## src/rtl/servo_instr_tx.sv

```systemverilog
// Transmitter end of the bit-serial servo instruction link: shifts a WIDTH-bit
// instruction out MSB-first, one bit per four-phase confirm/data_ready handshake.
module servo_instr_tx #(
    parameter int WIDTH          = 10,
    parameter int SETUP_CYCLES   = 4,
    parameter int TIMEOUT_CYCLES = 50000
) (
    input  logic             clk,
    input  logic             reset,
    input  logic             start,
    input  logic [WIDTH-1:0] instr,
    input  logic             data_ready,
    output logic             command,
    output logic             confirm,
    output logic             busy,
    output logic             done,
    output logic             error,
    output logic [3:0]       bit_index
);

    localparam int TMO_W = (TIMEOUT_CYCLES > 0) ? $clog2(TIMEOUT_CYCLES + 1) : 1;
    localparam bit TMO_EN = (TIMEOUT_CYCLES > 0);
    // With the timeout disabled the counter simply parks at all-ones.
    localparam logic [TMO_W-1:0] TMO_LIM = TMO_EN ? TMO_W'(TIMEOUT_CYCLES) : {TMO_W{1'b1}};
    localparam logic [7:0] SETUP_LOAD = 8'(SETUP_CYCLES);
    localparam logic [3:0] TOP_INDEX  = 4'(WIDTH - 1);

    typedef enum logic [2:0] {
        ST_IDLE     = 3'd0,
        ST_SETUP    = 3'd1,
        ST_WAIT_ACK = 3'd2,
        ST_WAIT_REL = 3'd3,
        ST_DONE     = 3'd4
    } state_t;

    state_t           state_r, state_nxt_s;
    logic [1:0]       sync_r;
    logic             ack_s;
    logic [WIDTH-1:0] shreg_r, shreg_nxt_s;
    logic [3:0]       bit_index_r, bit_index_nxt_s;
    logic [7:0]       setup_cnt_r, setup_cnt_nxt_s;
    logic [TMO_W-1:0] tmo_cnt_r, tmo_cnt_nxt_s, tmo_inc_s;
    logic             confirm_r, confirm_nxt_s;
    logic             busy_r, busy_nxt_s;
    logic             done_r, done_nxt_s;
    logic             error_r, error_nxt_s;
    logic             tmo_hit_s, abort_s, setup_end_s;

    assign ack_s       = sync_r[1];
    assign tmo_hit_s   = TMO_EN && (tmo_cnt_r == TMO_LIM);
    assign tmo_inc_s   = (tmo_cnt_r == TMO_LIM) ? tmo_cnt_r : tmo_cnt_r + TMO_W'(1);
    assign abort_s     = tmo_hit_s && ((state_r == ST_SETUP) || (state_r == ST_WAIT_ACK) ||
                                       (state_r == ST_WAIT_REL));
    assign setup_end_s = !ack_s && (setup_cnt_r <= 8'd1);

    // Two-flop synchronizer for the receiver's asynchronous acknowledge.
    always_ff @(posedge clk) begin
        if (reset) sync_r <= 2'b00;
        else       sync_r <= {sync_r[0], data_ready};
    end

    // State register.
    always_ff @(posedge clk) begin
        if (reset) state_r <= ST_IDLE;
        else       state_r <= state_nxt_s;
    end

    // Next-state logic.
    always_comb begin
        state_nxt_s = state_r;
        case (state_r)
            ST_IDLE:     if (start) state_nxt_s = ST_SETUP; else state_nxt_s = ST_IDLE;
            ST_SETUP:    if (abort_s) state_nxt_s = ST_IDLE;
                         else if (setup_end_s) state_nxt_s = ST_WAIT_ACK;
                         else state_nxt_s = ST_SETUP;
            ST_WAIT_ACK: if (abort_s) state_nxt_s = ST_IDLE;
                         else if (ack_s) state_nxt_s = ST_WAIT_REL;
                         else state_nxt_s = ST_WAIT_ACK;
            ST_WAIT_REL: if (abort_s) state_nxt_s = ST_IDLE;
                         else if (!ack_s) state_nxt_s = (bit_index_r == 4'd0) ? ST_DONE : ST_SETUP;
                         else state_nxt_s = ST_WAIT_REL;
            ST_DONE:     state_nxt_s = ST_IDLE;
            default:     state_nxt_s = ST_IDLE;
        endcase
    end

    // Next values of the registered outputs and datapath; command is the shreg MSB,
    // so shifting zeros in leaves command low once the last bit has gone.
    always_comb begin
        shreg_nxt_s     = shreg_r;
        bit_index_nxt_s = bit_index_r;
        setup_cnt_nxt_s = setup_cnt_r;
        tmo_cnt_nxt_s   = tmo_cnt_r;
        confirm_nxt_s   = confirm_r;
        busy_nxt_s      = busy_r;
        done_nxt_s      = 1'b0;
        error_nxt_s     = 1'b0;
        case (state_r)
            ST_IDLE: begin
                if (start) begin
                    shreg_nxt_s     = instr;
                    bit_index_nxt_s = TOP_INDEX;
                    setup_cnt_nxt_s = SETUP_LOAD;
                    tmo_cnt_nxt_s   = {TMO_W{1'b0}};
                    busy_nxt_s      = 1'b1;
                    confirm_nxt_s   = 1'b0;
                end else begin
                    shreg_nxt_s     = {WIDTH{1'b0}};
                    bit_index_nxt_s = 4'd0;
                    busy_nxt_s      = 1'b0;
                    confirm_nxt_s   = 1'b0;
                end
            end
            ST_SETUP, ST_WAIT_ACK, ST_WAIT_REL: begin
                if (abort_s) begin
                    shreg_nxt_s     = {WIDTH{1'b0}};
                    bit_index_nxt_s = 4'd0;
                    tmo_cnt_nxt_s   = {TMO_W{1'b0}};
                    confirm_nxt_s   = 1'b0;
                    busy_nxt_s      = 1'b0;
                    error_nxt_s     = 1'b1;
                end else if (state_r == ST_SETUP) begin
                    if (ack_s) begin
                        tmo_cnt_nxt_s = tmo_inc_s;
                    end else if (setup_end_s) begin
                        setup_cnt_nxt_s = 8'd0;
                        tmo_cnt_nxt_s   = {TMO_W{1'b0}};
                        confirm_nxt_s   = 1'b1;
                    end else begin
                        setup_cnt_nxt_s = setup_cnt_r - 8'd1;
                    end
                end else if (state_r == ST_WAIT_ACK) begin
                    if (ack_s) begin
                        confirm_nxt_s = 1'b0;
                        tmo_cnt_nxt_s = {TMO_W{1'b0}};
                    end else begin
                        tmo_cnt_nxt_s = tmo_inc_s;
                    end
                end else begin
                    if (!ack_s) begin
                        shreg_nxt_s   = {shreg_r[WIDTH-2:0], 1'b0};
                        tmo_cnt_nxt_s = {TMO_W{1'b0}};
                        if (bit_index_r == 4'd0) begin
                            busy_nxt_s = 1'b0;
                            done_nxt_s = 1'b1;
                        end else begin
                            bit_index_nxt_s = bit_index_r - 4'd1;
                            setup_cnt_nxt_s = SETUP_LOAD;
                        end
                    end else begin
                        tmo_cnt_nxt_s = tmo_inc_s;
                    end
                end
            end
            ST_DONE: begin
                busy_nxt_s = 1'b0;
            end
            default: begin
                shreg_nxt_s     = {WIDTH{1'b0}};
                bit_index_nxt_s = 4'd0;
                confirm_nxt_s   = 1'b0;
                busy_nxt_s      = 1'b0;
            end
        endcase
    end

    // Output and datapath registers.
    always_ff @(posedge clk) begin
        if (reset) begin
            shreg_r     <= {WIDTH{1'b0}};
            bit_index_r <= 4'd0;
            setup_cnt_r <= 8'd0;
            tmo_cnt_r   <= {TMO_W{1'b0}};
            confirm_r   <= 1'b0;
            busy_r      <= 1'b0;
            done_r      <= 1'b0;
            error_r     <= 1'b0;
        end else begin
            shreg_r     <= shreg_nxt_s;
            bit_index_r <= bit_index_nxt_s;
            setup_cnt_r <= setup_cnt_nxt_s;
            tmo_cnt_r   <= tmo_cnt_nxt_s;
            confirm_r   <= confirm_nxt_s;
            busy_r      <= busy_nxt_s;
            done_r      <= done_nxt_s;
            error_r     <= error_nxt_s;
        end
    end

    assign command   = shreg_r[WIDTH-1];
    assign confirm   = confirm_r;
    assign busy      = busy_r;
    assign done      = done_r;
    assign error     = error_r;
    assign bit_index = bit_index_r;

endmodule

```

## config.mk

```make
export PLATFORM = asap7
export DESIGN_NAME = servo_instr_tx
export DESIGN_NICKNAME = d
export VERILOG_FILES = /design/src/rtl/servo_instr_tx.sv
export SDC_FILE = /design/constraint.sdc
export NUM_CORES = 1
export LEC_CHECK = 0
export BUFFER_PORTS_ARGS = -buffer_cell BUFx3_ASAP7_75t_R
export CAP_MARGIN = 5
export CORE_UTILIZATION = 50
export CORNER = BC
export DETAILED_ROUTE_END_ITERATION = 12
export PLACE_DENSITY = 0.73
export SLEW_MARGIN = 5
export SYNTH_ARGS = -nofsm -noshare
export SYNTH_HDL_FRONTEND = slang
export SYNTH_SLANG_ARGS = --single-unit
export TNS_END_PERCENT = 1
```

## constraint.sdc

```tcl
# times in ps, capacitances in fF
create_clock -name clk -period 215 [get_ports clk]
set_input_delay 0 -clock clk [delete_from_list [all_inputs] [get_ports clk]]
set_output_delay 0 -clock clk [all_outputs]
set_load 5 [all_outputs]
```

# Word-level counts from Yosys, hierarchy flattened

Cells that the tools add are included.

Word-level logic and storage cells: 111
Bits of input ports: 14
Register bits: 47

$lt $le $gt $ge: 1
Multiplexer cells: 57
Equality and inequality tests: 21
Bitwise operators: 2
Reduce and logical (&&, ||, !) cells: 17
Add/sub/neg operators: 3

Operators with widths:

| kind                                                           | number |
|---|---|
| 2-to-1 mux 16 bit                                              | 9 |
| 2-to-1 mux 8 bit                                               | 8 |
| 2-to-1 mux 10 bit                                              | 5 |
| case mux 16 bit (2 select lines)                               | 1 |
| case mux 10 bit (3 select lines)                               | 1 |
| != test 3 bit, second input constant                           | 9 |
| 2-to-1 mux 4 bit                                               | 6 |
| adder 16 x 1 -> 16 bit, second input constant                  | 1 |
| equality test 16 bit, second input constant                    | 1 |
| 2-to-1 mux 1 bit                                               | 16 |
| != test 4 bit, second input constant                           | 4 |
| case mux 8 bit (2 select lines)                                | 1 |
| case mux 3 bit (4 select lines)                                | 1 |
| case mux 4 bit (3 select lines)                                | 1 |
| AND reduction 5 bit                                            | 2 |
| 2-to-1 mux 3 bit                                               | 3 |
| less-or-equal comparator 8 x 1 -> 1 bit, second input constant | 1 |
| AND reduction 4 bit                                            | 2 |
| subtractor 8 x 1 -> 8 bit, second input constant               | 1 |
| AND reduction 7 bit                                            | 1 |
| equality test 3 x 2 -> 1 bit, second input constant            | 2 |
| 2-to-1 mux 2 bit                                               | 3 |
| OR reduction 6 bit                                             | 1 |
| != test 5 bit, second input constant                           | 1 |
| 15 further kinds                                               | 20 |

# Depth between registers and ports, before layout

Gate-level depths: netlist of the first run.

Depth in word-level cells: 7
Depth in mapped cells: 8

# Worst setup path after synthesis of the first run

Ideal clock, no wire load.

Path type: reg-to-reg
Start point: register tmo_cnt_r[1]
End point: register tmo_cnt_r[15]
Period minus slack after synthesis: 214.0 ps
Cell stages (with the launch flop): 8
Path slack: 1.0 ps
Required time: 204.9 ps
Arrival: 203.9 ps
Cell sequence: DFFHQNx1 -> BUFx6f -> OR4x2 -> OR4x1 -> OR3x1 -> OR2x2 -> AO21x1 -> OA211x2

Word-level cells in the longest chain between the ends: 7
Elaborated cells between the ends (all ways): 13

RTL lines:

| item                                                           | RTL line | source |
|---|---|---|
| from (decl)                                                    | 42       | `logic [TMO_W-1:0] tmo_cnt_r, tmo_cnt_nxt_s, tmo_inc_s;` |
| from (signal assigned)                                         | 173      | `tmo_cnt_r <= {TMO_W{1'b0}};` |
| from (signal assigned)                                         | 182      | `tmo_cnt_r <= tmo_cnt_nxt_s;` |
| adder 16 x 1 -> 16 bit or equality test 16 bit (tied branches) | 51, 50   |  |
| 2-to-1 mux 16 bit                                              | 51       | `assign tmo_inc_s = (tmo_cnt_r == TMO_LIM) ? tmo_cnt_r : tmo_cnt_r + TMO_W'(1);` |
| 2-to-1 mux 16 bit (on tied branches)                           | 140, 133 |  |
| 2-to-1 mux 16 bit                                              | 132      | `end else if (state_r == ST_WAIT_ACK) begin` |
| 2-to-1 mux 16 bit                                              | 122      | `end else if (state_r == ST_SETUP) begin` |
| 2-to-1 mux 16 bit                                              | 115      | `if (abort_s) begin` |
| case mux 16 bit (2 select lines)                               | 98       | `case (state_r)` |

Parallel ways exist; a longest one is shown, timed or not.
A chain may end at the register's enable or synchronous reset.

# Worst setup path after layout of the first run

Start point: register tmo_cnt_r[3]
End point: register bit_index_r[2] (netlist: bit_index[2])

Word-level cells in the longest chain between the ends: 4
Elaborated cells between the ends (all ways): 9

RTL lines:

| item                                                                             | RTL line | source |
|---|---|---|
| equality test 16 bit *                                                           | 50       | `assign tmo_hit_s = TMO_EN && (tmo_cnt_r == TMO_LIM);` |
| logical AND 1 bit *                                                              | 52       | `assign abort_s = tmo_hit_s && ((state_r == ST_SETUP) \|\| (state_r == ST_WAIT_ACK) \|\|` |
| != test 3 bit (no line) or 2-to-1 mux 4 bit (tied branches)                      | --       |  |
| AND reduction 5 bit (no line) or case mux 4 bit (3 select lines) (tied branches) | --       |  |
| to (signal assigned)                                                             | 180      | `bit_index_r <= bit_index_nxt_s;` |
| to (decl)                                                                        | 40       | `logic [3:0] bit_index_r, bit_index_nxt_s;` |

Every way passes the cells marked *; elsewhere a longest branch is shown, timed or not.

==> metrics.log, run 1 <==
INFO  metric status = finished, final reports clean
INFO  metric die_height = 10.9 µm
INFO  metric combinationalPowerShare = between 40% and 50%
INFO  metric routed_wirelength = 762 µm
INFO  metric die_width = 10.9 µm
INFO  metric postLayoutSetupSlackWorst = 4.29 ps
INFO  metric finalHoldWorstSlack = between 4 and 5 ps
INFO  metric buffers_inverters_on_critical_path = 1
INFO  metric wire_length_of_the_first_global_routing_pass = 1.31 mm
INFO  metric yosysUniqueCellTypes = 30
INFO  metric finalSetupViolCount = 0
INFO  metric fin_setup_tns = 0 ps
INFO  metric max_freq = 4750 MHz
INFO  metric tritoncts.num_buffers = 5
INFO  metric port-buffer-count = 22
INFO  metric overflow = 0
INFO  metric post_synth_inst_count = 326
INFO  metric routed_via_density = 6.79
INFO  metric floorplan.core_area = around 77 µm²
INFO  metric place.gp.congestion = 0.553
INFO  metric power_switching = between 300 and 400 µW
INFO  metric seq_area_frac_synth = 34.3%
INFO  metric avgSynthCellArea = 0.123 µm²
INFO  metric p_sw_share = 35.9%
INFO  metric top_library_cells_by_usage_in_the_layout_fill_and_taps_aside = BUFx3_ASAP7_75t_R, DFFHQNx1_ASAP7_75t_R, INVx1_ASAP7_75t_R, BUFx2_ASAP7_75t_R, NAND2x1_ASAP7_75t_R
INFO  metric cts.path.max_buffers = 2
INFO  metric crit_slowest_cell = DFFHQNx1_ASAP7_75t_R
INFO  metric data_arrival_time_of_the_critical_path = 241 ps
INFO  metric final_min_period_over_clock_period = 98.0%
INFO  metric place_hpwl = 543 µm
INFO  metric worst-path-max-fanout = 14
INFO  metric sequence_of_cells_on_the_critical_path = AND4x1 -> AND5x1 -> AND2x2 -> OAI21x1 -> BUFx6f -> OR4x1 -> AOI21x1
INFO  metric die_area = 120 µm²
INFO  metric peakVddDrop = 5.80 mV
INFO  metric routed_wire_length_per_instance = 1.62 µm
INFO  metric grt_start_max_net_pins = 23
INFO  metric fin_crit = about 210 ps
INFO  metric grt_pass1_vias = 3042
INFO  metric drive_gt1_share = 36.5%
INFO  metric clk_transition_reported_paths = 35 ps
INFO  metric powerDensity = ~20000 nW/µm²
INFO  metric data_required_time_of_the_worst_path = approximately 250 ps
INFO  metric tightestPinTransition = 68.6 ps
INFO  metric drc = 0
INFO  metric ys_ff_latch = 47
INFO  metric syn_to_final_growth = 22.0%
INFO  metric timing.critical_path.max_delay_family = simple AND/OR/NAND/NOR gates
INFO  metric residual_antenna_violating_net_count_after_detailed_routing = 0
INFO  metric cts_root_buf = BUFx2_ASAP7_75t_R
INFO  metric end_kind = register
INFO  metric cts-htree-levels = 2
INFO  metric drt-pass1-iter-count = 3
INFO  metric netlist_area = 40.0 µm²
INFO  metric dpl_worst_slack = 4.90 ps
INFO  metric maxcap_violations = 0
INFO  metric vias = about 3200
INFO  metric start_kind = register
INFO  metric io_pins = 23
INFO  metric timing.final.hold_violations = 0
INFO  metric worstSetupPathType = reg -> reg
INFO  metric placement_rows = 32
INFO  metric clk_latency = about 43 ps
INFO  metric cts_sinks = 47
INFO  metric initialDrtViolationCount = around 160
INFO  metric multiInputGateArea = 23.1 µm²
INFO  metric hold_class = in -> reg
INFO  metric slew-limit-headroom = between 70% and 80%
INFO  metric initial_util = roughly 52%
INFO  metric intPower = 617 µW
INFO  metric cts_tree = built
INFO  metric final_max_slew_viol_count = 0
INFO  metric finClkSkew = 3.99 ps
INFO  metric slowest_stage_delay_on_critical_path = just over 50 ps
INFO  metric total_leakage_power = 32.1 nW
INFO  metric p_clk_share = approximately 18%
INFO  metric final_area = ~49 µm²
INFO  metric antenna_cells_inserted = 0
INFO  metric rsz0062_at_grt = yes
INFO  metric postSynthNetCount = 340
INFO  metric yosys_warnings = 1
INFO  metric most_common_library_cell_in_the_layout_ignoring_fill_and_taps = BUFx3_ASAP7_75t_R
INFO  metric total_global_route_track_usage = slightly above 8%
INFO  metric nNetsFinal = 419
INFO  metric seq_power_share = 41.8%
INFO  metric filler_instances = 447
INFO  metric combined_flip_flop_and_latch_cell_area = 13.7 µm²
INFO  metric reg2reg_setup_slack = 4 ps
INFO  metric area_after_dpl = 45.6 µm²
final cells by class:
cell class,instances,share of cell area [%]
clock buffer,6,0.987
clock inverter,2,0.389
inverter,40,3.59
multi-input combinational,221,47.3
sequential,47,28.2
tap,64,3.83
timing repair buffer,90,15.8
cell usage after synthesis:
cell / count / share of area (%)
XNOR2x2_ASAP7_75t_R: 1 / 0.40
OR3x1_ASAP7_75t_R: 18 / 3.9
NOR3x1_ASAP7_75t_R: 5 / 2.0
AO21x1_ASAP7_75t_R: 19 / 4.2
OR4x2_ASAP7_75t_R: 1 / 0.29
AO33x2_ASAP7_75t_R: 1 / 0.36
AOI21x1_ASAP7_75t_R: 8 / 2.3
AND3x1_ASAP7_75t_R: 27 / 5.9
AND4x1_ASAP7_75t_R: 6 / 1.5
OA21x2_ASAP7_75t_R: 12 / 3.1
BUFx6f_ASAP7_75t_R: 3 / 1.1
INVx1_ASAP7_75t_R: 40 / 4.4
NAND2x1_ASAP7_75t_R: 28 / 6.1
OR4x1_ASAP7_75t_R: 5 / 1.3
OR2x2_ASAP7_75t_R: 10 / 2.2
BUFx2_ASAP7_75t_R: 11 / 2.0
NOR2x1_ASAP7_75t_R: 10 / 2.2
NAND3x1_ASAP7_75t_R: 1 / 0.40
AO221x1_ASAP7_75t_R: 11 / 4.0
OAI21x1_ASAP7_75t_R: 9 / 2.6
AO32x1_ASAP7_75t_R: 9 / 2.6
AND2x2_ASAP7_75t_R: 18 / 3.9
AOI211x1_ASAP7_75t_R: 10 / 4.4
AND5x1_ASAP7_75t_R: 4 / 1.2
AO22x1_ASAP7_75t_R: 1 / 0.33
AND2x4_ASAP7_75t_R: 1 / 0.36
DFFHQNx1_ASAP7_75t_R: 47 / 34
BUFx3_ASAP7_75t_R: 4 / 0.88
OR5x1_ASAP7_75t_R: 4 / 1.2
OA211x2_ASAP7_75t_R: 2 / 0.58
worst min-delay path: cells and delay by family:
kind | cells | cell delay, ps
compound gates | 1 | 14
simple gates | 1 | 13
buf+inv | 3 | 34
cells by family after synthesis:
logic type	synth area share (%)
compound gates	24.5
xor+xnor	0.401
buf+inv	8.35
flops	34.3
simple gates	32.5
stage by stage:
stage                     power, mW  utilization (%)  std cells
after floorplan               0.714                -        326
after global placement        0.775             59.2        430
after detailed placement      0.777             59.2        430
after CTS                     0.952             62.7        466
after global routing          0.990             63.4        470
final                         0.962             63.4        470
what timing repair did:
item | 4_1_cts | 5_1_grt
setup buffers | 0 | 3
endpoints found under the setup margin | 0 | 6
gates resized for setup | 0 | 5
endpoints found under the hold margin | 31 | 1
hold buffers | 28 | 1
path summary, 6_finish.rpt:
path	start	to	cells after the start
max reg2reg	tmo_cnt_r[3]$_SDFFE_PP0P_	bit_index[2]$_SDFFE_PP0P_	7
min reg2reg	sync_r[0]$_SDFF_PP0_	sync_r[1]$_SDFF_PP0_	1
max	tmo_cnt_r[3]$_SDFFE_PP0P_	bit_index[2]$_SDFFE_PP0P_	7
min	instr[0]	shreg_r[0]$_SDFFE_PP0P_	5
state kept, by name, summed over array words and instances, names as in the netlist:
name and flops:
error 1, bit_index 4, sync_r 2, shreg_r 10, done 1, state_r 3
confirm 1, tmo_cnt_r 16, setup_cnt_r 8, busy 1
per-layer routing:
layer | vias up | routed length (µm) | GRT usage [%]
M2 | 1705 | 309 | 18.9
M1 | 1314 | - | -
M7 | - | 0 | 0
M4 | 26 | 54 | 1.63
M6 | 0 | 0 | 0
M3 | 144 | 374 | 16.1
M5 | 0 | 24 | 2.45
power groups by stage:
stage | combinational [mW] | clock [mW] | sequential (mW)
4_1_cts | 0.380 | 0.171 | 0.401
5_1_grt | 0.407 | 0.179 | 0.405
6_report | 0.391 | 0.169 | 0.403
3_3_place_gp | 0.362 | 0 | 0.413
3_5_place_dp | 0.363 | 0 | 0.414
2_1_floorplan | 0.302 | 0 | 0.411
No activity file was read; power rests on OpenSTA's default activity.
==> run 2, diff against run 1 <==
--- a/config.mk
+++ b/config.mk
@@ -7,10 +7,10 @@
 export LEC_CHECK = 0
 export BUFFER_PORTS_ARGS = -buffer_cell BUFx3_ASAP7_75t_R
 export CAP_MARGIN = 5
-export CORE_UTILIZATION = 50
+export CORE_UTILIZATION = 40
 export CORNER = BC
 export DETAILED_ROUTE_END_ITERATION = 12
-export PLACE_DENSITY = 0.73
+export PLACE_DENSITY = 0.61
 export SLEW_MARGIN = 5
 export SYNTH_ARGS = -nofsm -noshare
 export SYNTH_HDL_FRONTEND = slang
==> metrics.log, run 2 (same netlist as run 1, synthesis figures left out) <==
INFO  metric status = finished, final reports clean
INFO  metric registers.top_by_ff_count = tmo_cnt_r
INFO  metric overflow = 0
INFO  metric timing.final.hold_violations = 0
INFO  metric initial_util = 41.4%
INFO  metric cts_tree = built
INFO  metric data_arrival_time_of_the_critical_path = approximately 240 ps
INFO  metric m3RoutedLength = between 300 and 400 µm
INFO  metric clk_transition_reported_paths = approximately 31 ps
INFO  metric seq_power_share = 42.7%
INFO  metric min_to = sync_r[0]$_SDFF_PP0_
INFO  metric drt-pass1-iter-count = 3
INFO  metric place_hpwl = 565 µm
INFO  metric worstRegToRegCells = 7
INFO  metric residual_antenna_violating_net_count_after_detailed_routing = 0
INFO  metric io_pins = 23
INFO  metric power_switching = around 330 µW
INFO  metric tightestPinTransition = 68.1 ps
INFO  metric hold_depth = 5
INFO  metric grt_start_max_net_pins = 27
INFO  metric slew-limit-headroom = between 70% and 80%
INFO  metric peakVddDrop = 5.34 mV
INFO  metric final_min_period_over_clock_period = 97.3%
INFO  metric finalHoldWorstSlack = 2.10 ps
INFO  metric fin_setup_tns = 0 ps
INFO  metric vias = around 3100
INFO  metric cts_sinks = 47
INFO  metric total_global_route_track_usage = 6.82%
INFO  metric multiInputGateArea = approximately 23 µm²
INFO  metric powerDensity = slightly below 20000 nW/µm²
INFO  metric tritoncts.num_buffers = 5
INFO  metric hold_path_startpoint = data_ready
INFO  metric intPower = between 600 and 700 µW
INFO  metric largest_register_ffs = 16
INFO  metric final_max_slew_viol_count = 0
INFO  metric highest_layer_used_for_signal_routing = M5
INFO  metric filler_instances = between 500 and 600
INFO  metric dpl_worst_slack = 5.13 ps
INFO  metric p_clk_share = 17.8%
INFO  metric die_area = 144 µm²
INFO  metric worst-path-max-fanout = 3
INFO  metric wl_m2 = ~330 µm
INFO  metric nNetsFinal = 414
INFO  metric floorplan.core_area = 96.6 µm²
INFO  metric syn_to_final_growth = 21.2%
INFO  metric routed_via_density = 6.64
INFO  metric initialDrtViolationCount = just under 100
INFO  metric top_library_cells_by_usage_in_the_layout_fill_and_taps_aside = BUFx3_ASAP7_75t_R, DFFHQNx1_ASAP7_75t_R, INVx1_ASAP7_75t_R, BUFx2_ASAP7_75t_R, NAND2x1_ASAP7_75t_R
INFO  metric worstSetupPathType = reg -> reg
INFO  metric grt_pass1_vias = approximately 3000
INFO  metric r2r-end = tmo_cnt_r[15]$_SDFFE_PP0P_
INFO  metric combinationalPowerShare = 39.6%
INFO  metric placement_rows = 36
INFO  metric combined_flip_flop_and_latch_cell_area = 13.7 µm²
INFO  metric cts.path.max_buffers = 2
INFO  metric totalPowerFinal = 941 µW
INFO  metric port-buffer-count = 22
INFO  metric finClkSkew = 4.03 ps
INFO  metric start_point_of_the_critical_path = tmo_cnt_r[3]$_SDFFE_PP0P_
INFO  metric data_required_time_of_the_worst_path = 249 ps
INFO  metric reg2reg_setup_slack = 6 ps
INFO  metric cts_root_buf = BUFx2_ASAP7_75t_R
INFO  metric maxcap_violations = 0
INFO  metric most_common_library_cell_in_the_layout_ignoring_fill_and_taps = BUFx3_ASAP7_75t_R
INFO  metric start_kind = register
INFO  metric total_leakage_power = 31.6 nW
INFO  metric routed_wirelength = 791 µm
INFO  metric end_kind = register
INFO  metric finalSetupViolCount = 0
INFO  metric hold_class = in -> reg
INFO  metric cts-htree-levels = 2
INFO  metric rsz0062_at_grt = no
INFO  metric max_freq = 4780 MHz
INFO  metric postLayoutSetupSlackWorst = roughly 5.8 ps
INFO  metric dr_wl_m4 = 51 µm
INFO  metric dp_cells = 438
INFO  metric die_width = 12.0 µm
INFO  metric antenna_cells_inserted = 0
INFO  metric die_height = about 12 µm
INFO  metric drc = 0
INFO  metric final_cell_count_no_fill = 473
INFO  metric layout_top_registers = tmo_cnt_r (16), shreg_r (10), setup_cnt_r (8)
INFO  metric cts_setup_buffers = 0
INFO  metric routed_wire_length_per_instance = between 1.5 and 2 µm
INFO  metric p_sw_share = 35.0%
INFO  metric clk_latency = 42 ps
INFO  metric critical_path.reg2reg.startpoint = tmo_cnt_r[3]$_SDFFE_PP0P_
INFO  metric drive_gt1_share = between 30% and 40%
INFO  metric fin_crit = 209 ps
INFO  metric place.gp.congestion = 0.531
INFO  metric wire_length_of_the_first_global_routing_pass = 1.33 mm
[run 2: layout make-up]
class	count	share of cell area, %
repair buffers	85	14.9
clock buffers	8	1.38
well taps	72	4.33
flip-flops and latches	47	28.3
multi-input cells	221	47.5
inverters	40	3.61
[run 2: what timing repair did]
item | in CTS | in global routing
hold buffers | 27 | 0
resized for setup | 0 | 1
hold endpoints to repair | 24 | 0
endpoints found under the setup margin | 0 | 1
[run 2: worst max path at each step]
| stage | slack (ps) | cells past startpoint | to |
|---|---|---|---|
| 2_1_floorplan | 1 | 7 | tmo_cnt_r[15]$_SDFFE_PP0P_ |
| 3_3_place_gp | 6 | 6 | tmo_cnt_r[13]$_SDFFE_PP0P_ |
| 3_5_place_dp | 5 | 8 | tmo_cnt_r[11]$_SDFFE_PP0P_ |
| 4_1_cts | 7 | 7 | tmo_cnt_r[15]$_SDFFE_PP0P_ |
| 5_1_grt | 0.5 | 7 | setup_cnt_r[2]$_SDFFE_PP0P_ |
| 6_report | 6 | 7 | tmo_cnt_r[15]$_SDFFE_PP0P_ |
[run 2: routing by layer]
layer / vias to the layer above / track usage [%]
M6: 0 / 0
M4: 24 / 1.44
M7: - / 0
M5: 0 / 1.74
M2: 1689 / 16.1
M3: 126 / 13.7
M1: 1304 / -
[run 2: per-stage QoR]
stage	cell area [µm²]	utilization, %
after floorplan	40.0	-
after global placement	45.7	47.4
after detailed placement	45.7	47.4
after CTS	48.4	50.1
after global routing	48.4	50.2
final	48.4	50.2
[run 2: critical path, stage by stage, from the launching register on]
cell	delay [ps]
DFFHQNx1_ASAP7_75t_R	46
BUFx3_ASAP7_75t_R	18
OR4x2_ASAP7_75t_R	34
OR4x1_ASAP7_75t_R	30
OR3x1_ASAP7_75t_R	24
OR2x2_ASAP7_75t_R	19
OAI21x1_ASAP7_75t_R	8
OA211x2_ASAP7_75t_R	21
[run 2: power by group through the flow]
| stage | sequential (mW) | combinational (mW) | clock, mW |
|---|---|---|---|
| finish | 0.402 | 0.372 | 0.167 |
| global route | 0.404 | 0.389 | 0.179 |
| CTS | 0.402 | 0.371 | 0.170 |
| detailed placement | 0.415 | 0.359 | 0 |
| global placement | 0.415 | 0.358 | 0 |
| floorplan | 0.411 | 0.302 | 0 |
==> run 3, diff against run 2 <==
--- a/config.mk
+++ b/config.mk
@@ -11,6 +11,7 @@
 export CORNER = BC
 export DETAILED_ROUTE_END_ITERATION = 12
 export PLACE_DENSITY = 0.61
+export RECOVER_POWER = 100
 export SLEW_MARGIN = 5
 export SYNTH_ARGS = -nofsm -noshare
 export SYNTH_HDL_FRONTEND = slang
==> metrics.log, run 3 (same netlist as run 1, synthesis figures left out) <==
INFO  metric dp_cells = 438
INFO  metric layout_top_registers = tmo_cnt_r (16), shreg_r (10), setup_cnt_r (8)
INFO  metric tritoncts.num_buffers = 5
INFO  metric largest_register_ffs = 16
INFO  metric clk_latency = 41 ps
INFO  metric r2r-end = tmo_cnt_r[15]$_SDFFE_PP0P_
INFO  metric min_to = sync_r[0]$_SDFF_PP0_
INFO  metric powerDensity = 19400 nW/µm²
INFO  metric cts_root_buf = BUFx2_ASAP7_75t_R
INFO  metric cts_tree = built
INFO  metric reg2reg_setup_slack = 5 ps
INFO  metric data_arrival_time_of_the_critical_path = between 200 and 250 ps
INFO  metric worst-path-max-fanout = 3
INFO  metric die_area = 144 µm²
INFO  metric routed_wire_length_per_instance = about 1.7 µm
INFO  metric grt_pass1_vias = ~3000
INFO  metric cts.path.max_buffers = 2
INFO  metric data_required_time_of_the_worst_path = 248 ps
INFO  metric die_width = 12.0 µm
INFO  metric hold_class = in -> reg
INFO  metric buffers_inverters_on_critical_path = 1
INFO  metric crit_slowest_cell = DFFHQNx1_ASAP7_75t_R
INFO  metric routed_wirelength = 791 µm
INFO  metric initial_util = around 41%
INFO  metric die_height = 12.0 µm
INFO  metric status = finished, final reports clean
INFO  metric slew-limit-headroom = 77.0%
INFO  metric end_kind = register
INFO  metric drc = 0
INFO  metric antenna_cells_inserted = 0
INFO  metric start_kind = register
INFO  metric final_cell_count_no_fill = ~470
INFO  metric peakVddDrop = approximately 5.3 mV
INFO  metric finalSetupViolCount = 0
INFO  metric maxcap_violations = 0
INFO  metric critical_path.reg2reg.startpoint = tmo_cnt_r[3]$_SDFFE_PP0P_
INFO  metric place_hpwl = 565 µm
INFO  metric rsz0062_at_grt = no
INFO  metric fin_setup_tns = 0 ps
INFO  metric filler_instances = 530
INFO  metric multiInputGateArea = between 20 and 25 µm²
INFO  metric drive_gt1_share = 34.7%
INFO  metric total_leakage_power = about 31 nW
INFO  metric finalHoldWorstSlack = 2.62 ps
INFO  metric nNetsFinal = 414
INFO  metric residual_antenna_violating_net_count_after_detailed_routing = 0
INFO  metric total_global_route_track_usage = 6.82%
INFO  metric max_freq = 4760 MHz
INFO  metric worstRegToRegCells = 7
INFO  metric wire_length_of_the_first_global_routing_pass = between 1 and 1.5 mm
INFO  metric top_library_cells_by_usage_in_the_layout_fill_and_taps_aside = DFFHQNx1_ASAP7_75t_R, BUFx2_ASAP7_75t_R, BUFx3_ASAP7_75t_R, INVx1_ASAP7_75t_R, NAND2x1_ASAP7_75t_R
INFO  metric totalPowerFinal = 935 µW
INFO  metric syn_to_final_growth = 20.8%
INFO  metric cts_sinks = between 40 and 50
INFO  metric drt-pass1-iter-count = 3
INFO  metric grt_start_max_net_pins = 27
INFO  metric routed_via_density = 6.65
INFO  metric clk_transition_reported_paths = around 31 ps
INFO  metric combined_flip_flop_and_latch_cell_area = 13.7 µm²
INFO  metric most_common_library_cell_in_the_layout_ignoring_fill_and_taps = DFFHQNx1_ASAP7_75t_R
INFO  metric cts-htree-levels = 2
INFO  metric final_min_period_over_clock_period = 97.7%
INFO  metric hold_path_startpoint = data_ready
INFO  metric initialDrtViolationCount = 89
INFO  metric finClkSkew = around 3.9 ps
INFO  metric slowest_stage_delay_on_critical_path = roughly 46 ps
INFO  metric placement_rows = 36
INFO  metric place.gp.congestion = between 0.5 and 0.6
INFO  metric floorplan.core_area = 96.6 µm²
INFO  metric final_max_slew_viol_count = 0
INFO  metric hold_depth = 5
INFO  metric worstSetupPathType = reg -> reg
INFO  metric registers.top_by_ff_count = tmo_cnt_r
INFO  metric vias = 3145
INFO  metric tightestPinTransition = 73.6 ps
INFO  metric fin_crit = 210 ps
INFO  metric port-buffer-count = 22
INFO  metric timing.final.hold_violations = 0
INFO  metric sequence_of_cells_on_the_critical_path = BUFx3 -> OR4x2 -> OR4x1 -> OR3x1 -> OR2x2 -> OAI21x1 -> OA211x2
INFO  metric overflow = 0
INFO  metric timing.critical_path.max_delay_family = simple AND/OR/NAND/NOR gates
INFO  metric io_pins = 23
-- run 3: changes by cell type in the layout (fill, tap and decap cells not counted) --
cell / change
BUFx3_ASAP7_75t_R: -11
BUFx2_ASAP7_75t_R: +11
-- run 3: worst max-delay path by stage --
stage / cells past startpoint / from / to / slack [ps]
2_1_floorplan: 7 / tmo_cnt_r[1]$_SDFFE_PP0P_ / tmo_cnt_r[15]$_SDFFE_PP0P_ / 1
4_1_cts: 7 / tmo_cnt_r[3]$_SDFFE_PP0P_ / tmo_cnt_r[15]$_SDFFE_PP0P_ / 7
5_1_grt: 7 / tmo_cnt_r[1]$_SDFFE_PP0P_ / setup_cnt_r[2]$_SDFFE_PP0P_ / 0.5
3_5_place_dp: 8 / tmo_cnt_r[0]$_SDFFE_PP0P_ / tmo_cnt_r[11]$_SDFFE_PP0P_ / 5
6_report: 7 / tmo_cnt_r[3]$_SDFFE_PP0P_ / tmo_cnt_r[15]$_SDFFE_PP0P_ / 5
3_3_place_gp: 6 / tmo_cnt_r[14]$_SDFFE_PP0P_ / tmo_cnt_r[13]$_SDFFE_PP0P_ / 6
-- run 3: per-layer routing --
layer | vias up | GRT usage, % | wire length, µm
M1 | 1304 | - | -
M2 | 1688 | 16.1 | 330
M3 | 129 | 13.7 | 386
M4 | 24 | 1.44 | 51
M5 | 0 | 1.74 | 22
M6 | 0 | 0 | 0
M7 | - | 0 | 0
-- run 3: cell type report --
cell class                 instances  area share [%]
multi-input combinational        221            47.6
sequential                        47            28.4
inverter                          40            3.62
tap                               72            4.35
timing repair buffer              85            14.6
clock buffer                       8            1.39
-- run 3: timing repair --
action,CTS,global route
hold endpoints to repair,24,0
endpoints found under the setup margin,0,1
gates resized for setup,0,1
hold buffers,27,0
setup buffers,0,0
-- run 3: through the flow --
stage,cell area (µm²),util (%),setup WS (ps)
final,48.3,50.0,5.00
after detailed placement,45.7,47.4,5.13
after CTS,48.4,50.1,6.89
after global routing,48.3,50.0,0.452
after floorplan,40.0,-,0.983
after global placement,45.7,47.4,6.42
-- run 3: worst reg2reg max path, delay by kind of cell, from the launching register on --
family | cells | stage delay (ps)
buffers and inverters | 1 | 18
flip-flops | 1 | 46
AND/OR/NAND/NOR | 4 | 108
AO/OA/AOI/OAI | 2 | 29
-- run 3: power by group --
part / internal [mW] / switching [mW]
Sequential: 0.378 / 0.0237
Combinational: 0.170 / 0.199
Clock: 0.0599 / 0.106
Total: 0.607 / 0.328
